<file path="src/rtl/volume_ctrl.sv">
// volume_ctrl: push-button front end for the `volume` block.
//
// Turns two raw, bouncing, asynchronous buttons into single-cycle up/down
// command pulses, keeps a shadow copy of the attenuation level and refuses
// to issue a command that would push the level past 0 or MAX_LEVEL_P.
//
// Ports:
//   clk_i       system clock (same domain as `volume`)
//   reset_ni    asynchronous active-low reset
//   btn_up_i    raw up button, active-high, asynchronous, may bounce
//   btn_down_i  raw down button, active-high, asynchronous, may bounce
//   up_o        one-cycle pulse to volume.up_i
//   down_o      one-cycle pulse to volume.down_i
//   level_o     shadow level, equals the `volume` shift amount
//   both_o      high while both debounced buttons are pressed
//
// Build option:
//   VOLUME_CTRL_AUTOREPEAT_EN  when defined, holding a button repeats the
//   command (first repeat after REPEAT_DELAY_P cycles, then every
//   REPEAT_RATE_P cycles). When undefined, one pulse per press.
module volume_ctrl #(
  parameter int DEBOUNCE_CYCLES_P = 16,
  parameter int REPEAT_DELAY_P    = 64,
  parameter int REPEAT_RATE_P     = 16,
  parameter int MAX_LEVEL_P       = 7
) (
  input  logic                               clk_i,
  input  logic                               reset_ni,
  input  logic                               btn_up_i,
  input  logic                               btn_down_i,
  output logic                               up_o,
  output logic                               down_o,
  output logic [$clog2(MAX_LEVEL_P+1)-1:0]   level_o,
  output logic                               both_o
);

  localparam int LvlW = $clog2(MAX_LEVEL_P + 1);
  localparam int DbW  = $clog2(DEBOUNCE_CYCLES_P + 1);
  localparam logic [LvlW-1:0] LvlMax = LvlW'(MAX_LEVEL_P);
  localparam logic [DbW-1:0]  DbLast = DbW'(DEBOUNCE_CYCLES_P - 1);

  localparam logic [1:0] S_IDLE   = 2'd0;
  localparam logic [1:0] S_HOLD   = 2'd1;
`ifdef VOLUME_CTRL_AUTOREPEAT_EN
  localparam logic [1:0] S_REPEAT = 2'd2;
`endif
  localparam logic [1:0] S_LOCK   = 2'd3;

  // bit 0 = up button, bit 1 = down button
  logic [1:0] raw;
  logic [1:0] deb;
  assign raw = {btn_down_i, btn_up_i};

  // Per-button 2-flop synchroniser + debounce. The counter only runs while
  // the synchronised input disagrees with the accepted state; the change is
  // accepted on the DEBOUNCE_CYCLES_P-th consecutive disagreeing cycle.
  for (genvar i = 0; i < 2; i++) begin : g_btn
    logic           s1_q, s2_q;
    logic           deb_q, deb_d;
    logic [DbW-1:0] cnt_q, cnt_d;

    always_comb begin
      cnt_d = '0;
      deb_d = deb_q;
      if (s2_q != deb_q) begin
        if (cnt_q == DbLast) deb_d = s2_q;
        else                 cnt_d = cnt_q + 1'b1;
      end
    end

    always_ff @(posedge clk_i or negedge reset_ni) begin
      if (!reset_ni) begin
        s1_q  <= 1'b0;
        s2_q  <= 1'b0;
        deb_q <= 1'b0;
        cnt_q <= '0;
      end else begin
        s1_q  <= raw[i];
        s2_q  <= s1_q;
        deb_q <= deb_d;
        cnt_q <= cnt_d;
      end
    end

    assign deb[i] = deb_q;
  end

  logic deb_up, deb_dn;
  assign deb_up = deb[0];
  assign deb_dn = deb[1];

  // ---------------------------------------------------------------------
  // Press FSM
  // ---------------------------------------------------------------------
  logic [1:0]      state_q, state_d;
  logic            dir_q, dir_d;     // 0 = up held, 1 = down held
  logic            fire_up, fire_dn;
  logic            held, other;
  logic            up_q, up_d, dn_q, dn_d;
  logic [LvlW-1:0] level_q, level_d;

`ifdef VOLUME_CTRL_AUTOREPEAT_EN
  localparam int RptMax = (REPEAT_DELAY_P > REPEAT_RATE_P) ? REPEAT_DELAY_P : REPEAT_RATE_P;
  localparam int RptW   = $clog2(RptMax);
  localparam logic [RptW-1:0] DelayLast = RptW'(REPEAT_DELAY_P - 1);
  localparam logic [RptW-1:0] RateLast  = RptW'(REPEAT_RATE_P - 1);
  logic [RptW-1:0] rpt_q, rpt_d;
`endif

  assign held  = dir_q ? deb_dn : deb_up;
  assign other = dir_q ? deb_up : deb_dn;

  always_comb begin
    state_d = state_q;
    dir_d   = dir_q;
    fire_up = 1'b0;
    fire_dn = 1'b0;
`ifdef VOLUME_CTRL_AUTOREPEAT_EN
    rpt_d   = rpt_q;
`endif
    case (state_q)
      S_IDLE: begin
        if (deb_up && deb_dn) begin
          state_d = S_LOCK;
        end else if (deb_up || deb_dn) begin
          fire_up = deb_up;
          fire_dn = deb_dn;
          dir_d   = deb_dn;
          state_d = S_HOLD;
`ifdef VOLUME_CTRL_AUTOREPEAT_EN
          rpt_d   = '0;
`endif
        end
      end
      S_HOLD: begin
        if (!held)      state_d = S_IDLE;
        else if (other) state_d = S_LOCK;
`ifdef VOLUME_CTRL_AUTOREPEAT_EN
        else if (rpt_q == DelayLast) begin
          fire_up = !dir_q;
          fire_dn = dir_q;
          rpt_d   = '0;
          state_d = S_REPEAT;
        end else begin
          rpt_d = rpt_q + 1'b1;
        end
`endif
      end
`ifdef VOLUME_CTRL_AUTOREPEAT_EN
      S_REPEAT: begin
        if (!held)      state_d = S_IDLE;
        else if (other) state_d = S_LOCK;
        else if (rpt_q == RateLast) begin
          fire_up = !dir_q;
          fire_dn = dir_q;
          rpt_d   = '0;
        end else begin
          rpt_d = rpt_q + 1'b1;
        end
      end
`endif
      S_LOCK: begin
        // Only a full release re-arms; releasing one button must not
        // look like a fresh press of the other.
        if (!deb_up && !deb_dn) state_d = S_IDLE;
      end
      default: state_d = S_IDLE;
    endcase
  end

  // Pulses at a bound are dropped but the FSM has already advanced, so a
  // held button keeps its repeat cadence.
  always_comb begin
    up_d    = fire_up && (level_q != LvlMax);
    dn_d    = fire_dn && (level_q != '0);
    level_d = level_q;
    if (up_d)      level_d = level_q + 1'b1;
    else if (dn_d) level_d = level_q - 1'b1;
  end

  always_ff @(posedge clk_i or negedge reset_ni) begin
    if (!reset_ni) begin
      state_q <= S_IDLE;
      dir_q   <= 1'b0;
      up_q    <= 1'b0;
      dn_q    <= 1'b0;
      level_q <= '0;
`ifdef VOLUME_CTRL_AUTOREPEAT_EN
      rpt_q   <= '0;
`endif
    end else begin
      state_q <= state_d;
      dir_q   <= dir_d;
      up_q    <= up_d;
      dn_q    <= dn_d;
      level_q <= level_d;
`ifdef VOLUME_CTRL_AUTOREPEAT_EN
      rpt_q   <= rpt_d;
`endif
    end
  end

  assign up_o    = up_q;
  assign down_o  = dn_q;
  assign level_o = level_q;
  assign both_o  = deb_up & deb_dn;

endmodule

</file>
<file path="config.mk">
export PLATFORM = ihp-sg13g2
export DESIGN_NAME = volume_ctrl
export DESIGN_NICKNAME = d
export VERILOG_FILES = /design/src/rtl/volume_ctrl.sv
export SDC_FILE = /design/constraint.sdc
export NUM_CORES = 1
export LEC_CHECK = 0
export BUFFER_PORTS_ARGS = -buffer_cell sg13g2_buf_2
export CAP_MARGIN = 25
export CORE_MARGIN = 17
export CORE_UTILIZATION = 40
export CTS_CLUSTER_DIAMETER = 200
export DETAILED_ROUTE_END_ITERATION = 10
export PLACE_DENSITY = 0.62
export REMOVE_ABC_BUFFERS = 1
export SLEW_MARGIN = 0
export SYNTH_ARGS = -nofsm -noshare
export SYNTH_HDL_FRONTEND = slang
export SYNTH_SLANG_ARGS = --single-unit
</file>
<file path="constraint.sdc">
create_clock -name clk_i -period 1.2 [get_ports clk_i]
set_clock_uncertainty 0.05 [all_clocks]
set_input_delay 0.24 -clock clk_i [delete_from_list [all_inputs] [get_ports clk_i]]
set_output_delay 0.24 -clock clk_i [all_outputs]
set_load 0.005 [all_outputs]
</file>
After elaboration in Yosys (flattened, before gate mapping)
Cells that the tools add are included.

storage, ports and cells
  flip-flop bits (word level) = 24
  input port bits = 4
  output and inout port bits = 6
  word-level logic and storage cells = 63

cells by class
  $add $sub $neg = 4
  equality and inequality tests = 10
  muxes and demuxes = 20
  bitwise gates (word level) = 2
  reductions and logical operators = 14

operators with widths
  operator                                          count
  two-way mux 5 bit                                 4
  adder 5 x 1 -> 5 bit, second input constant       2
  == test 5 x 4 -> 1 bit, second input constant     2
  two-way mux 2 bit                                 5
  != test 3 bit, second input constant              3
  two-way mux 1 bit                                 8
  two-way mux 3 bit                                 2
  case mux 2 bit (3 select lines)                   1
  AND reduction 3 bit                               2
  logical AND 1 bit                                 4
  AND reduction 2 bit                               2
  adder 3 x 1 -> 3 bit, second input constant       1
  nonzero test 3 bit                                1
  subtractor 3 x 1 -> 3 bit, second input constant  1
  == test 2 x 1 -> 1 bit, second input constant     1
  == test 2 bit, second input constant              1
  logical NOT 1 bit                                 2
  logical NOT 2 bit                                 1
  != test 1 bit                                     2
  != test 2 bit, second input constant              1
  nonzero test 2 bit                                1
  bitwise AND 1 bit                                 1
  logical OR 1 bit                                  1
  NOT 1 bit                                         1

Depth between registers and ports, before layout
Gate-level depths: netlist of run 1.

  depth in word-level cells = 7
  mapped depth = 5
  depth with buffers taken out = 4

Least setup slack after synthesis of run 1
No wires, ideal clock.

  kind = reg-to-reg
  start = reg state_q[1]
  end = reg level_q[1] (netlist: level_o[1])
  setup time = 0.133 ns
  data arrival time = 0.638 ns
  data required time = 1.017 ns
  path slack = 0.379 ns
  stages on the path, launching flop included = 6
  buffers on the path = 1
  clock period less this slack = 0.821 ns
  path through = dfrbpq_1 buf_16 nor3_2 nand3_1 o21ai_1 a221oi_1

on the way
  longest elaborated chain between the ends = 4
  elaborated cells between the ends (all ways) = 7
  classes of those cells = 3 x mux; 4 x reduce/logical

ends and longest elaborated chain
  what                                                            line      source
  start: declaration                                              95        logic [1:0] state_q, state_d;
  start signal: assignment                                        192       state_q <= state_d;
  logical NOT 2 bit *                                             121       case (state_q)
  two-way mux 1 bit                                               121
  logical AND 1 bit, on equally long branches                     174, 175
  two-way mux 3 bit / nonzero test 2 bit (equally long branches)  -
  end signal: assignment                                          196       level_q <= level_d;
  end: declaration                                                100       logic [LvlW-1:0] level_q, level_d;

Every way passes the cells marked *; elsewhere a longest branch is shown, timed or not.
A chain may end at the register's enable or synchronous reset.

Final worst setup path of run 1
  start = reg g_btn[0].deb_q (netlist: deb_up)
  end = out both_o

on the way
  longest elaborated chain between the ends = 1

ends and longest elaborated chain
  what                      line  source
  start: declaration        59    logic deb_q, deb_d;
  start signal: assignment  75    deb_q <= 1'b0;
  start signal: assignment  80    deb_q <= deb_d;
  bitwise AND 1 bit         206   assign both_o = deb_up & deb_dn;
  end: declaration          34    output logic both_o

Every way passes these cells.

==> results of run 1 <==
## final timing paths
| path | from | endpoint | slack [ns] | cells past startpoint |
|---|---|---|---|---|
| max in group asynchronous | reset_ni | g_btn[1].s1_q | 0.62 | 2 |
| max | deb_up | both_o | 0.1 | 3 |
| min in group asynchronous | reset_ni | deb_dn | 0.20 | 1 |
| min | btn_up_i | g_btn[0].s1_q | 0.08 | 1 |
| max reg2reg | deb_up | level_o[0] | 0.25 | 4 |
| min reg2reg | g_btn[0].s1_q | g_btn[0].s2_q | 0.15 | 0 |
## synth_stat cells (2+ instances only)
cell type	instances
a221oi_1	2
xor2_1	4
xnor2_1	4
and2_1	4
nand3b_1	2
a21oi_1	4
nor2b_1	5
a22oi_1	2
dfrbpq_1	24
inv_1	3
nand4_1	2
nand3_1	7
nor2_1	12
o21ai_1	6
nand2_1	6
## layer usage
layer	part of all wire (%)	up-vias	GRT usage, %
Metal2	51	317	9.84
Metal4	4.5	0	0
Metal3	45	26	5.88
Metal1	-	391	-
Metal5	0	-	0
## final cells by class
| class | instances | share of cell area (%) |
|---|---|---|
| Timing Repair Buffer | 16 | 6.52 |
| Sequential cell | 24 | 57.1 |
| Clock buffer | 5 | 2.20 |
| Multi-Input combinational cell | 67 | 33.0 |
| Inverter | 4 | 1.15 |
## logic make-up (layout without fill, tap and decap cells)
kind of cell / count (synthesis) / count (layout) / synth area share (%)
xor+xnor: 8 / 8 / 5.99
buf+inv: 6 / 25 / 4.30
flops: 24 / 24 / 60.6
compound gates: 15 / 15 / 7.95
simple gates: 43 / 43 / 20.2
mux: 1 / 1 / 0.935
## flip-flops by register name, indices dropped and copies added, names as in the netlist
signal	flops
deb_dn	1
g_btn.s1_q	2
g_btn.s2_q	2
g_btn.cnt_q	10
level_o	3
up_o	1
down_o	1
deb_up	1
state_q	2
dir_q	1
## where the power goes
part | internal [mW] | switching, mW
sequential | 1.10 | 0.0139
combinational | 0.0165 | 0.0217
clock | 0.0832 | 0.147
total | 1.20 | 0.182
## through the flow
stage	hold WS (ns)	utilization (%)	cells
global route	0.0521	46.4	116
finish	0.0816	46.4	116
floorplan	0.134	-	95
CTS	0.0703	46.4	116
detailed placement	0.134	45.3	111
global placement	0.134	45.3	111
==> results by group, run 1 <==
Run status
  – Outcome: complete, no violations

Finish
  – FILL cells: 258
  – Commonest non-fill, non-tap cell in the layout: dfrbpq_1
  – Multi-input gate area: 680 um^2
  – Nets@finish: 122
  – N_diodes: 0
  – Area growth from synthesis to layout: 6.17%
  – Register area: 1180 um^2
  – Layout cell share with drive strength beyond 1: 16.4%
  – Fin area: 2060 um^2
  – Commonest non-fill, non-tap cells in the layout: 24 x dfrbpq_1, 15 x buf_2, 12 x nor2_1

Worst setup path
  – Critical Path Slowest Stage Cell: dfrbpq_1
  – Cells along the critical path: buf_2 > and2_1 > buf_2
  – Buf/Inv on CP: 2
  – Critical Path RT: 0.91 ns
  – Critical Path Most Common Cell: buf_2
  – Crit-path max FO: 8
  – Worst Setup Start Kind: flop
  – Crit Path Class: flop to primary output
  – Max incr delay on CP: 0.28 ns
  – Cell family with most CP delay: flip-flops
  – WP data arrival: 0.81 ns
  – CP Capture Type: primary output

Timing
  – Fmax: 908 MHz
  – Minimum clock period: 1.10 ns
  – RSZ-0062 raised after global routing: false
  – Slew HR: 90.8%
  – Pins Over Slew Limit: 0
  – TNS Setup: 0 ns
  – Worst slew pin tran: 0.230 ns
  – Final Setup Violations: 0
  – Setup WS post-layout: 0.0986 ns
  – Final period utilization: 91.8%
  – Max-fanout violation count: 0
  – Final Hold Viols: 0

Global route
  – Vias in the first global route: 742
  – Global-route wire length before repair: 4410 um
  – Largest net degree at the start of global routing: 9
  – Congestion Overflow GR: 0
  – Gr usage total: 3.80%
  – Initial antenna violation count: 0

Clock network
  – Resize count post-CTS: 0
  – Worst-path clk slew: 0.06 ns
  – CTS Buffer Depth: 2
  – Post-CTS setup repair buffer count: 0
  – Root Buffer: buf_2
  – CTS Sinks: 24
  – CTS tree: done
  – Worst-Skew Late Latency: 0.19 ns
  – H-tree depth: 2
  – Total CTS buffers: 5
  – CTS Hold Buffers Added: 0

Detailed routing
  – Post-route ant nets: 0
  – Initial drt markers: 95
  – Metal4 routed WL: 113 um
  – DR WL Metal3: 1120 um
  – DRT Pass-1 Iters: 4
  – Wire per inst: 21.5 um
  – # DRC: 0
  – Via count: 734
  – WL Metal2: 1270 um
  – Final WL: 2490 um
  – Vias per cell: 6.33

Worst hold path
  – Hold WC Path Type: input port to flop

Floorplanning
  – Chip height: 104 um
  – IO Pins: 10
  – Initial Utilization: 43.7%
  – Tap cells: 0
  – FP Rows: 17
  – Die width: 104 um
  – Placeable Area: 4440 um^2
  – Die area: 10700 um^2

Yosys
  – Yosys warns: 1
  – Synth unique cells: 25
  – Yosys top cell area share: 60.6%
  – Post-synth top area cell: dfrbpq_1
  – Synthesized instance count: 97
  – Mapped Area: 1940 um^2
  – Avg Cell Area, Syn: 20.0 um^2
  – Sequential area share after synthesis: 60.6%
  – FF+latch count, synth: 24
  – Area contributors post-synth: dfrbpq_1 61%, nor2_1 4.5%, nand3_1 3.3%
  – Ys flop type: dfrbpq_1

Placement
  – DP Worst Slack: 0.286 ns
  – Port bufs: 9
  – DP Area: 2010 um^2
  – Dpl hpwl: 1880 um
  – Gp weighted congestion: 0.458

Pwr
  – Pleak: 159 nW
  – Worst vdd ir: 0.00450 V
  – Power Dens Cells: 670 nW/um^2
  – Final Power: 1.38 mW

Job
  – Max-cap violations: 0
Power figures use the tool's default switching activity.
==> run 2: changes to the inputs <==
CORE_UTILIZATION = 45   (was 40)
PLACE_DENSITY = 0.68   (was 0.62)
==> run 2 against run 1 <==
  * Register-to-register slack hardly changed
  * Setup slack better by 0.12 ns
  * Count of clock-buffer cells in the layout stayed put
  * Global-route usage is 0.25 points higher
  * Cell count stayed put
  * Combinational power is 1% higher
  * Clock power is 5% higher
  * Largest cell class unchanged
==> results by group, run 2 (synthesis gave the netlist of run 1 again) <==
Worst hold path
  – Hold WC Path Type: input port to flop (unchanged)
  – Min-delay src: btn_down_i (was btn_up_i)

Timing
  – Pins Over Slew Limit: 0 (unchanged)
  – Final Setup Violations: 0 (unchanged)
  – RSZ-0062 raised after global routing: false (unchanged)
  – Worst slew pin tran: 0.227 ns (was 0.230 ns)
  – Fmax: 1020 MHz (was 908 MHz)
  – Minimum clock period: 0.980 ns (was 1.10 ns)
  – Setup WS post-layout: 0.220 ns (was 0.0986 ns)
  – Hold_ws: 0.0667 ns (was 0.0816 ns)
  – TNS Setup: 0 ns (unchanged)
  – Final period utilization: 81.7% (was 91.8%)
  – Max-fanout violation count: 0 (unchanged)
  – Slew HR: 91.0% (was 90.8%)
  – Final Hold Viols: 0 (unchanged)

Floorplanning
  – Die area: 9930 um^2 (was 10700 um^2)
  – Die width: 99.7 um (was 104 um)
  – IO Pins: 10 (unchanged)
  – Chip height: 99.7 um (was 104 um)
  – Initial Utilization: 49.1% (was 43.7%)
  – FP Rows: 16 (was 17)
  – Placeable Area: 3950 um^2 (was 4440 um^2)
  – Tap cells: 0 (unchanged)

Finish
  – Nets@finish: 122 (unchanged)
  – Area growth from synthesis to layout: 6.17% (unchanged)
  – Layout cell share with drive strength beyond 1: 16.4% (unchanged)
  – Register name with the most flops: g_btn.cnt_q (unchanged)
  – Max reg flops: 10 (unchanged)
  – N_diodes: 0 (unchanged)
  – Commonest non-fill, non-tap cells in the layout: 24 x dfrbpq_1, 15 x buf_2, 12 x nor2_1 (unchanged)
  – Commonest non-fill, non-tap cell in the layout: dfrbpq_1 (unchanged)
  – FILL cells: 223 (was 258)

Worst setup path
  – Cell family with most CP delay: flip-flops (unchanged)
  – Max incr delay on CP: 0.28 ns (about the same)
  – CP startpoint: deb_dn (was deb_up)
  – Worst Setup Start Kind: flop (unchanged)
  – Critical Path RT: 0.91 ns (about the same)
  – Critical Path Slowest Stage Cell: dfrbpq_1 (unchanged)
  – Crit Path Class: flop to primary output (unchanged)
  – WP data arrival: 0.69 ns (was 0.81 ns)
  – CP Capture Type: primary output (unchanged)
  – R2R Path End: level_o[0] (unchanged)
  – Reg2reg start: deb_up (unchanged)
  – R2r setup slk: 0.25 ns (about the same)
  – Instance count on the critical path: 2 (was 3)
  – Worst setup path endpoint: both_o (unchanged)
  – Buf/Inv on CP: 1 (was 2)
  – Crit-path max FO: 7 (was 8)
  – Cell count of the worst reg-to-reg path: 4 (unchanged)
  – Cells along the critical path: and2_1 > buf_2 (was buf_2 > and2_1 > buf_2)

Detailed routing
  – Wire per inst: 21.5 um (about the same)
  – Metal4 routed WL: 26 um (was 113 um)
  – Via count: 743 (was 734)
  – WL Metal2: 1340 um (was 1270 um)
  – Initial drt markers: 32 (was 95)
  – DRT Pass-1 Iters: 4 (unchanged)
  – # DRC: 0 (unchanged)
  – Final WL: 2500 um (was 2490 um)
  – Vias per cell: 6.41 (was 6.33)
  – Post-route ant nets: 0 (unchanged)
  – DR WL Metal3: 1140 um (was 1120 um)

Pwr
  – Sequential share of power: 79.9% (was 80.5%)
  – Net switching power: 0.193 mW (was 0.182 mW)
  – Sw frac: 13.9% (was 13.2%)
  – Clock share of power: 17.3% (was 16.7%)
  – Pleak: 125 nW (was 159 nW)
  – Worst vdd ir: 0.00464 V (was 0.00450 V)
  – Internal power: 1.20 mW (about the same)
  – Power Dens Cells: 675 nW/um^2 (was 670 nW/um^2)
  – Comb pwr share: 2.8% (about the same)

Clock network
  – CTS tree: done (unchanged)
  – Resize count post-CTS: 0 (unchanged)
  – Total CTS buffers: 5 (unchanged)
  – CTS Buffer Depth: 2 (unchanged)
  – CTS Hold Buffers Added: 0 (unchanged)
  – CTS Sinks: 24 (unchanged)
  – H-tree depth: 2 (unchanged)
  – Post-CTS setup repair buffer count: 0 (unchanged)
  – Root Buffer: buf_2 (unchanged)
  – Worst-Skew Late Latency: 0.21 ns (was 0.19 ns)
  – Worst-path clk slew: 0.06 ns (about the same)

Placement
  – Dpl hpwl: 1780 um (was 1880 um)
  – DP Worst Slack: 0.257 ns (was 0.286 ns)
  – Gp weighted congestion: 0.455 (was 0.458)
  – Port bufs: 9 (unchanged)

Global route
  – Gr usage total: 4.06% (was 3.80%)
  – Vias in the first global route: 730 (was 742)
  – GRT Max-Usage Layer: Metal2 (unchanged)
  – GR Util Metal2: 10.5% (was 9.84%)
  – Global-route wire length before repair: 4260 um (was 4410 um)
  – Congestion Overflow GR: 0 (unchanged)
  – GR Metal4 Demand/Resource: 0% (unchanged)
  – Largest net degree at the start of global routing: 9 (unchanged)
  – Initial antenna violation count: 0 (unchanged)
  – Global Route Metal3 Usage: 6.28% (was 5.88%)

Job
  – Max-cap violations: 0 (unchanged)

Run status
  – Outcome: complete, no violations (unchanged)
[run 2: cell counts in the layout (fill, tap and decap cells not counted)]
Identical to the previous run, type by type.
[run 2: per-layer routing]
metal	vias to the layer above	share of wire [%]
Metal2	341	53
Metal5	-	0
Metal3	12	45
Metal1	390	-
Metal4	0	1.0
[run 2: how the worst min path moves through the flow]
stage	end	slack, ns	cells after the start
detailed placement	g_btn[0].s2_q	0.14	0
global route	g_btn[1].s1_q	0.04	1
CTS	g_btn[0].s1_q	0.06	1
floorplan	g_btn[0].s2_q	0.13	0
global placement	g_btn[1].s2_q	0.13	0
finish	g_btn[1].s1_q	0.07	1
[run 2: metrics by stage]
step / power, mW / std cells / utilization, % / instance area [um^2]
final: 1.39 / 116 / 52.2 / 2060
after global routing: 1.43 / 116 / 52.2 / 2060
after CTS: 1.40 / 116 / 52.2 / 2060
after detailed placement: 1.17 / 111 / 51.0 / 2010
after global placement: 1.17 / 111 / 51.0 / 2010
after floorplan: 1.15 / 95 / - / 1880
[run 2: final cells by class]
type	count	area [um^2]	area share, %
sequential	24	1180	57.1
multi-input combinational	67	680	33.0
timing repair buffer	16	134	6.52
clock buffer	5	45.4	2.20
inverter	4	23.6	1.15
[run 2: power groups by stage]
stage          Sequential (mW)  Clock (mW)  Combinational, mW
2_1_floorplan             1.13           0             0.0178
3_3_place_gp              1.13           0             0.0380
3_5_place_dp              1.13           0             0.0386
4_1_cts                   1.11       0.248             0.0390
5_1_grt                   1.11       0.280             0.0441
6_report                  1.11       0.241             0.0387
